[src/rtl/video_delay_if.sv]
// Sample bus for video_delay: requested tap, flush, sample in, and delayed
// sample / valid / fill status back out.
interface video_delay_if #(
  parameter int WIDTH     = 4,
  parameter int MAX_DELAY = 8
);
  localparam int TW = $clog2(MAX_DELAY + 1);

  logic [TW-1:0]    tap;
  logic             flush;
  logic [WIDTH-1:0] in;
  logic [WIDTH-1:0] out;
  logic             valid;
  logic [TW-1:0]    fill;

  modport master (output tap, flush, in, input out, valid, fill);
  modport slave  (input tap, flush, in, output out, valid, fill);
endinterface

[src/rtl/video_delay.sv]
// Runtime-tapped multi-bit delay line with fill tracking and synchronous flush.
// Optional build macro VIDEO_DELAY_FILL_EN: drive FILL_VALUE on out while not valid.
module video_delay #(
  parameter int               WIDTH      = 4,
  parameter int               MAX_DELAY  = 8,
  parameter logic [WIDTH-1:0] FILL_VALUE = {WIDTH{1'b0}}
) (
  input  logic         clk,
  input  logic         rst,
  video_delay_if.slave bus
);
  localparam int TW = $clog2(MAX_DELAY + 1);

`ifdef VIDEO_DELAY_FILL_EN
  localparam bit FILL_EN = 1'b1;
`else
  localparam bit FILL_EN = 1'b0;
`endif

  logic [WIDTH-1:0] s [1:MAX_DELAY];
  logic [TW-1:0]    fill_q;
  logic [TW-1:0]    tap_eff;
  logic [WIDTH-1:0] raw;
  logic             valid_c;

  // Out-of-range taps clamp to the deepest stage rather than wrapping.
  assign tap_eff = (bus.tap > TW'(MAX_DELAY)) ? TW'(MAX_DELAY) : bus.tap;

  always_ff @(posedge clk) begin
    if (!rst || bus.flush) begin
      for (int k = 1; k <= MAX_DELAY; k++) s[k] <= '0;
      fill_q <= '0;
    end else begin
      s[1] <= bus.in;
      for (int k = 2; k <= MAX_DELAY; k++) s[k] <= s[k-1];
      if (fill_q != TW'(MAX_DELAY)) fill_q <= fill_q + 1'b1;
    end
  end

  always_comb begin
    raw = bus.in;
    for (int k = 1; k <= MAX_DELAY; k++) begin
      if (tap_eff == TW'(k)) raw = s[k];
    end
  end

  assign valid_c   = (tap_eff == '0) || (fill_q >= tap_eff);
  assign bus.valid = valid_c;
  assign bus.fill  = fill_q;
  assign bus.out   = (FILL_EN && !valid_c) ? FILL_VALUE : raw;
endmodule

[src/flat_wrapper.sv]
// flat-port wrapper written by rule: the top's interface ports become plain ports
module video_delay_flat 
#(
  parameter int               WIDTH      = 4,
  parameter int               MAX_DELAY  = 8,
  parameter logic [WIDTH-1:0] FILL_VALUE = {WIDTH{1'b0}}
)
  (clk, rst, bus_tap, bus_flush, bus_in, bus_out, bus_valid, bus_fill);
  video_delay_if #(.WIDTH(WIDTH), .MAX_DELAY(MAX_DELAY)) bus_i ();
  input  logic clk;
  input  logic rst;
  input wire logic [$bits(bus_i.tap)-1:0] bus_tap;
  input wire logic [$bits(bus_i.flush)-1:0] bus_flush;
  input wire logic [$bits(bus_i.in)-1:0] bus_in;
  output wire logic [$bits(bus_i.out)-1:0] bus_out;
  output wire logic [$bits(bus_i.valid)-1:0] bus_valid;
  output wire logic [$bits(bus_i.fill)-1:0] bus_fill;
  assign bus_i.tap = bus_tap;
  assign bus_i.flush = bus_flush;
  assign bus_i.in = bus_in;
  assign bus_out = bus_i.out;
  assign bus_valid = bus_i.valid;
  assign bus_fill = bus_i.fill;
  video_delay #(.WIDTH(WIDTH), .MAX_DELAY(MAX_DELAY), .FILL_VALUE(FILL_VALUE)) u_core (.clk(clk), .rst(rst), .bus(bus_i));
endmodule
[config.mk]
export PLATFORM = ihp-sg13g2
export DESIGN_NAME = video_delay_flat
export DESIGN_NICKNAME = d
export VERILOG_FILES = /design/src/rtl/video_delay_if.sv /design/src/rtl/video_delay.sv /design/src/flat_wrapper.sv
export SDC_FILE = /design/constraint.sdc
export NUM_CORES = 1
export LEC_CHECK = 0
export ABC_CLOCK_PERIOD_IN_PS = 1050
export BUFFER_PORTS_ARGS = -buffer_cell sg13g2_buf_2
export CAP_MARGIN = 20
export CORE_MARGIN = 25
export CORE_UTILIZATION = 61
export DETAILED_ROUTE_END_ITERATION = 8
export PLACE_DENSITY_LB_ADDON = 0.05
export SKIP_LAST_GASP = 1
export SLEW_MARGIN = 20
export SYNTH_ARGS = -nofsm -noshare
export SYNTH_HDL_FRONTEND = slang
export SYNTH_SLANG_ARGS = --single-unit
[constraint.sdc]
create_clock -name clk -period 1.05 [get_ports clk]
set_input_delay 0.0525 -clock clk [delete_from_list [all_inputs] [get_ports clk]]
set_output_delay 0.0525 -clock clk [all_outputs]
set_load 0.03 [all_outputs]
==> results of run 1 <==
per-layer routing:
layer   vias to the layer above  routed length, µm  GRT usage [%]
Metal4                        2                288              0
Metal5                        -                 32              0
Metal1                      756                  -              -
Metal3                       55               2152          7.934
Metal2                      618               3108          16.05
stage by stage:
stage / area (µm²) / setup TNS [ns] / hold slack [ns]
floorplan: 3366 / 0 / 0.1390
global placement: 3578 / 0 / 0.2292
detailed placement: 3578 / 0 / 0.2297
CTS: 3776 / 0 / 0.002761
global route: 3818 / -0.3092 / 0.0006826
finish: 3818 / 0 / 0.007204
flip-flops by register name, summed over array words and instances, names as in the netlist:
name             cells
u_core.bus.fill      4
u_core.s            32
report_power, final:
| part | switching, mW | total (mW) | internal [mW] |
|---|---|---|---|
| clock | 0.320 | 0.645 | 0.325 |
| combinational | 0.114 | 0.192 | 0.0780 |
| sequential | 0.00662 | 1.87 | 1.87 |
| total | 0.441 | 2.71 | 2.27 |
critical path, stage by stage, from the launching register on:
cell and delay, ns:
dfrbpq_2 0.19, nor2b_2 0.09, a22oi_1 0.09, nand2b_1 0.09
a21o_1 0.11, nand3_1 0.08, buf_2 0.13
kinds of logic (layout without fill, tap and decap cells):
family	Yosys count	count (layout)	synth area share [%]
XOR/XNOR	3	3	1.400
AND/OR/NAND/NOR	93	93	27.00
other	1	36	0.2333
flip-flops	36	36	56.68
buffers and inverters	14	57	3.907
AO/OA/AOI/OAI	33	33	10.77
layout make-up:
cell class / count / area, µm² / area share, %
flip-flops and latches: 36 / 1769 / 46.34
clock buffers: 9 / 130.6 / 3.422
tie cells: 36 / 261.3 / 6.844
repair buffers: 38 / 355.6 / 9.316
multi-input cells: 129 / 1246 / 32.65
inverters: 6 / 32.66 / 0.8555
clock inverters: 4 / 21.77 / 0.5703
Yosys cell counts (all sizes together):
library cell | count | share of area [%]
nand3b | 4 | 1.6
nand2 | 6 | 1.4
o21ai | 11 | 3.2
a21o | 4 | 1.6
nor2b | 14 | 4.2
xor2 | 1 | 0.47
and2 | 32 | 9.3
nor3 | 2 | 0.58
nand2b | 10 | 2.9
xnor2 | 2 | 0.93
inv | 6 | 1.0
dfrbpq | 36 | 57
a22oi | 12 | 4.2
nand3 | 17 | 5.0
buf | 8 | 2.9
nor2 | 8 | 2.0
tiehi | 1 | 0.23
a21oi | 6 | 1.7
worst min-delay path by stage:
stage,depth (start not counted),endpoint,start
after floorplan,1,u_core.s[0][4],bus_in[0]
after global placement,2,u_core.s[0][5],bus_in[1]
after detailed placement,2,u_core.s[0][5],bus_in[1]
after CTS,2,u_core.s[0][7],bus_in[3]
after global routing,2,u_core.s[0][7],bus_in[3]
final,2,u_core.s[0][7],bus_in[3]
repair_timing:
action / in CTS / in global routing
setup buffers: 0 / 2
hold buffers: 2 / 1
gates resized for setup: 4 / 5
pin swaps: 0 / 3
endpoints found under the setup margin: 2 / 5
endpoints found under the hold margin: 2 / 1
==> run summary, run 1 <==
Root Buffer Master - buf_4
Detailed Routing Iterations Pass 1 - 4
VDD IR-drop max - 0.005301 V
PwrDens - 710.3 nW/µm²
worst-margin pin slew - 0.2399 ns
TritonCTS clock tree - built
Antenna diodes - 0
Pwr Total - 2.712 mW
drt initial violations - 102
#FFs+latches synth - 36
DRC - 0
Post-Place Cells - 241
largest net degree at the start of global routing - 9
first-pass GRT wire length - 8964 µm
crit path kind - reg2out
via-per-instance ratio - 5.547
sequential area share after synthesis - 56.68%
crit path time final - 1.044 ns
clock sinks - 36
most frequent cells in the layout - tiehi (36), dfrbpq_1 (33), and2_1 (32)
NumNets Final - 267
post-layout util - 79.52%
clock buffer depth - 2
final hold violations - 0
worst-skew pair later-pin latency - 0.22 ns
leading cell type in the layout, fill and taps excluded - tiehi
worst slack, placed - 0.1291 ns
Setup crit start kind - flip-flop
Routed WL - 5581 µm
CP arrival - 0.99 ns
Max Fclk - 0.9580 GHz
Register-to-Register Path Depth - 3
Crit. Startpoint - u_core.s[0][6]
Worst Setup End Kind - primary output
vias in the first global route - 1443
YS warnings - 3
Final setup viols - 0
worst reg2reg endpoint - u_core.bus.fill[3]
Worst Clk Skew - 0.005838 ns
Lkg Pwr - 85.96 nW
critical path endpoint - bus_out[2]
Worst R2R Start - u_core.bus.fill[0]
I/O pin cnt - 20
worst-path fanout max - 2
TAP cells - 0
Avg WL per Cell - 21.63 µm
Total GRT Usage - 5.754%
routability congestion estimate - 0.5063
die height - 121.4 µm
flop-to-flop setup slack - 0.35 ns
post-synthesis cell type count - 23
Fill cells - 188
initial antenna violation count - 0
share of cells above drive strength 1 - 15.89%
# rows - 18
pins over their fanout limit - 0
max-slew violation count - 0
Post-Layout Cell Count - 258
Clock transition at path regs - 0.04 ns
Hold Path Class - in2reg
period utilisation layout - 99.41%
area grow syn2layout - 22.68%
Placeable Area - 4801 µm²
Max-slew headroom - 90.43%
die span in x - 121.4 µm
CTS buffer count - 9
routed vias - 1431
Initial Util - 64.81%
Setup WS post-layout - 0.006169 ns
syn_area_per_cell - 17.29 µm²
status - completed
Final ANT Viol Nets - 0
Final HPWL DP - 4329 µm
maxcap violations - 0
unrepaired setup endpoints after global routing - yes
Syn Std Cell Area - 3112 µm²
H-tree depth - 3
cells after synthesis - 180
critical path data required time - 1.00 ns
Die Area - 14740 µm²
number of port buffers - 19
Overflow after GRT - 0
(Power assumes the default switching activity.)
==> run 2: changes to the inputs <==
--- a/config.mk
+++ b/config.mk
@@ -7,6 +7,6 @@
 export LEC_CHECK = 0
 export ABC_CLOCK_PERIOD_IN_PS = 1050
-export BUFFER_PORTS_ARGS = -buffer_cell sg13g2_buf_2
-export CAP_MARGIN = 20
+export BUFFER_PORTS_ARGS = -buffer_cell sg13g2_buf_4
+export CAP_MARGIN = 30
 export CORE_MARGIN = 25
 export CORE_UTILIZATION = 61
==> constraint.sdc (replaced) <==
create_clock -name clk -period 1.05 [get_ports clk]
set_input_delay 0.0525 -clock clk [delete_from_list [all_inputs] [get_ports clk]]
set_output_delay 0.0525 -clock clk [all_outputs]
set_load 0.005 [all_outputs]
==> run summary, run 2 (synthesized netlist as in run 1, its figures left out) <==
status - completed
drt initial violations - 135
hold_ws - 0.1299 ns
Metal2 WL - 3141 µm
Worst Clk Skew - 0.005534 ns
via-per-instance ratio - 5.514
register with the highest flop count - u_core.s
worst-path fanout max - 2
die span in x - 121.4 µm
CTS buffer count - 9
die height - 121.4 µm
Final HPWL DP - 4300 µm
Total GRT Usage - 5.960%
most frequent cells in the layout - tiehi (36), and2_1 (32), dfrbpq_1 (32)
crit path time final - 1.027 ns
leading cell type in the layout, fill and taps excluded - tiehi
Max Fclk - 0.9734 GHz
area grow syn2layout - 25.13%
Hold Path Class - in2reg
first-pass GRT wire length - 9280 µm
Clock transition at path regs - 0.04 ns
max-slew violation count - 0
Design Area, Final - 3894 µm²
Lkg Pwr - 81.22 nW
Detailed Routing Iterations Pass 1 - 4
H-tree depth - 3
number of port buffers - 19
share of cells above drive strength 1 - 14.40%
Max-slew headroom - 89.90%
period utilisation layout - 97.84%
Pwr Total - 2.696 mW
Antenna diodes - 0
TritonCTS clock tree - built
worst-margin pin slew - 0.2533 ns
maxcap violations - 0
clock sinks - 36
largest net degree at the start of global routing - 9
Metal4 routed WL - 212 µm
# rows - 18
Setup crit start kind - flip-flop
Crit. Startpoint - u_core.s[0][4]
Routed WL - 5586 µm
crit path kind - reg2out
worst-skew pair later-pin latency - 0.22 ns
Placeable Area - 4801 µm²
unrepaired setup endpoints after global routing - yes
routed wl Metal3 - 2232 µm
Avg WL per Cell - 21.74 µm
worst hold start - rst
PwrDens - 692.5 nW/µm²
Post-DP Area - 3649 µm²
Worst Setup End Kind - primary output
Initial Util - 64.81%
pins over their fanout limit - 0
Final ANT Viol Nets - 0
Fin Setup TNS - 0 ns
TAP cells - 0
VDD IR-drop max - 0.003866 V
top sig layer - Metal4
DRC - 0
Overflow after GRT - 0
CP arrival - 0.97 ns
max reg flops - 32
NumNets Final - 266
Die Area - 14740 µm²
Final setup viols - 0
routability congestion estimate - 0.5063
routed vias - 1417
Worst R2R Start - u_core.bus.fill[1]
I/O pin cnt - 20
critical path data required time - 1.00 ns
clock buffer depth - 2
initial antenna violation count - 0
final hold violations - 0
Root Buffer Master - buf_4
vias in the first global route - 1494
-- run 2: report_power, final --
part	internal [mW]	switching (mW)
Clock	0.325	0.306
Combinational	0.0888	0.103
Sequential	1.87	0.00594
-- run 2: final cells by class --
cell class	count	area, µm²
flip-flops and latches	36	1771
multi-input cells	129	1230
fillers	190	907.2
repair buffers	37	444.5
tie cells	36	261.3
clock buffers	9	130.6
inverters	6	34.47
clock inverters	4	21.77
-- run 2: per-stage QoR --
stage	instances	setup WS, ns	util (%)
finish	257	0.02272	81.10
floorplan	215	0.4478	-
global placement	239	0.1897	76.00
CTS	256	0.007054	80.54
detailed placement	239	0.1298	76.00
global route	257	-0.07393	81.10
-- run 2: routing by layer --
metal,global-route usage (%),up-vias
Metal2,16.25,627
Metal5,0,-
Metal3,8.508,40
Metal4,0,0
Metal1,-,750
-- run 2: final timing paths --
kind / to / slack [ns] / depth (start not counted)
worst max register to register: u_core.bus.fill[3] / 0.30 / 4
worst min register to register: u_core.s[4][2] / 0.26 / 1
worst max-delay path: bus_out[0] / 0.02 / 6
worst min-delay path: u_core.s[2][5] / 0.13 / 3
-- run 2: critical path, cell delays in order, from the launching register on --
cell and delay, ns:
dfrbpq_1 0.18, nor2b_1 0.10, a22oi_1 0.09, nand2b_1 0.11, a21o_1 0.13, nand3_1 0.05, buf_4 0.09
-- run 2: what timing repair did --
action | CTS | global route
setup buffers | 0 | 2
pin swaps | 1 | 4
hold buffers | 4 | 0
endpoints found under the hold margin | 4 | 0
setup endpoints to repair | 1 | 5
resized for setup | 0 | 9
==> run 3: changes to the inputs <==
Settings changed: ABC_CLOCK_PERIOD_IN_PS 1050 to 1200.
Clock period 1.05 ns to 1.2 ns, I/O delays scaled along.
==> run summary, run 3 (synthesized netlist as in run 1, its figures left out) <==
status - completed
Final setup viols - 0
first-pass GRT wire length - 8740 µm
worst-skew pair later-pin latency - 0.22 ns
die span in x - 121.4 µm
max-slew violation count - 0
Initial Util - 64.81%
vias in the first global route - 1438
Worst path top cell family by delay - buffers and inverters
Die Area - 14740 µm²
most frequent cells in the layout - dfrbpq_1 (36), tiehi (36), and2_1 (32)
Antenna diodes - 0
CTS-repair resized insts - 0
final hold violations - 0
VDD IR-drop max - 0.008685 V
Final HPWL DP - 4364 µm
Fill cells - 185
Detailed Routing Iterations Pass 1 - 4
Final ANT Viol Nets - 0
Lkg Pwr - 85.25 nW
period utilisation layout - 88.96%
Setup Fix Bufs, Post-CTS - 0
register with the highest flop count - u_core.s
Fin Setup TNS - 0 ns
Root Buffer Master - buf_4
initial antenna violation count - 0
largest net degree at the start of global routing - 9
Max-slew headroom - 90.59%
Design Area, Final - 3854 µm²
Critical Path Max Stage Delay - 0.36 ns
critical path data required time - 1.14 ns
Max Fclk - 0.9368 GHz
pins over their fanout limit - 0
Routed WL - 5546 µm
unrepaired setup endpoints after global routing - no
CP bufs+invs - 3
share of cells above drive strength 1 - 12.60%
drt initial violations - 105
crit path time final - 1.068 ns
crit path kind - in2out
Total GRT Usage - 5.718%
NumNets Final - 263
via-per-instance ratio - 5.543
Hold Path Class - in2reg
# rows - 18
clock sinks - 36
area grow syn2layout - 23.85%
clock buffer depth - 2
Clock transition at path regs - 0.04 ns
Worst Clk Skew - 0.004901 ns
register area - 1764 µm²
CP arrival - 1.01 ns
Placeable Area - 4801 µm²
routed vias - 1408
Avg WL per Cell - 21.83 µm
CTS buffer count - 9
Worst Setup End Kind - primary output
hold_ws - 0.1099 ns
area of the multi-input gates - 1219 µm²
CP max stage cell - dlygate4sd3_1
routability congestion estimate - 0.5073
H-tree depth - 3
Overflow after GRT - 0
PwrDens - 613.5 nW/µm²
TritonCTS clock tree - built
worst-path fanout max - 3
max reg flops - 32
Post-DP Area - 3636 µm²
maxcap violations - 0
worst-margin pin slew - 0.2358 ns
Setup crit start kind - primary input
DRC - 0
number of port buffers - 19
Hold Buf Count CTS - 4
die height - 121.4 µm
CP Cell Sequence - dlygate4sd3_1, buf_4, a22oi_1, nand2b_1, a21o_1, nand3_1, buf_4
crit-path most repeated cell - buf_4
TAP cells - 0
I/O pin cnt - 20
-- run 3: cell types whose count changed in the layout (fill, tap and decap cells not counted), moves of 2 or more --
| cell | delta |
|---|---|
| dfrbpq_2 | -4 |
| dfrbpq_1 | +4 |
| a21oi_2 | -2 |
| a21oi_1 | +2 |
| buf_1 | -5 |
| buf_4 | +2 |
-- run 3: cell type report --
| type | count | share of cell area [%] |
|---|---|---|
| clock buffer | 9 | 3.390 |
| tie | 36 | 6.780 |
| multi-input combinational | 129 | 31.64 |
| inverter | 6 | 0.8475 |
| timing repair buffer | 34 | 11.02 |
| sequential | 36 | 45.76 |
| clock inverter | 4 | 0.5650 |
-- run 3: tightest hold or removal path, cell delays in order --
cell     delay [ns]
buf_4          0.07
nor2b_1        0.08
and2_1         0.09
-- run 3: per-layer routing --
layer	routed length, µm	up-vias	global-route usage (%)
Metal5	0	-	0
Metal4	268	0	0.2615
Metal3	2204	45	7.984
Metal2	3072	622	15.56
Metal1	-	741	-
-- run 3: power by group --
part	switching, mW	internal [mW]
combinational	0.0867	0.0760
sequential	0.00616	1.63
clock	0.278	0.284
total	0.371	1.99
-- run 3: path summary, 6_finish.rpt --
check | slack [ns] | end | from | cells past startpoint
worst max register to register | 0.53 | u_core.bus.fill[3] | u_core.bus.fill[1] | 3
worst max-delay path | 0.13 | bus_out[3] | bus_in[3] | 7
worst min register to register | 0.27 | u_core.s[4][2] | u_core.s[3][6] | 1
worst min-delay path | 0.11 | u_core.s[3][7] | bus_flush | 3
-- run 3: per-stage QoR --
step / worst slack (ns) / total power [mW] / util, % / instances
final: 0.1325 / 2.364 / 80.27 / 254
after global routing: 0.02700 / 2.436 / 80.27 / 254
after detailed placement: 0.2566 / 1.809 / 75.74 / 237
after floorplan: 0.5898 / 1.748 / - / 215
after global placement: 0.3057 / 1.804 / 75.74 / 237
after CTS: 0.1377 / 2.370 / 80.27 / 254
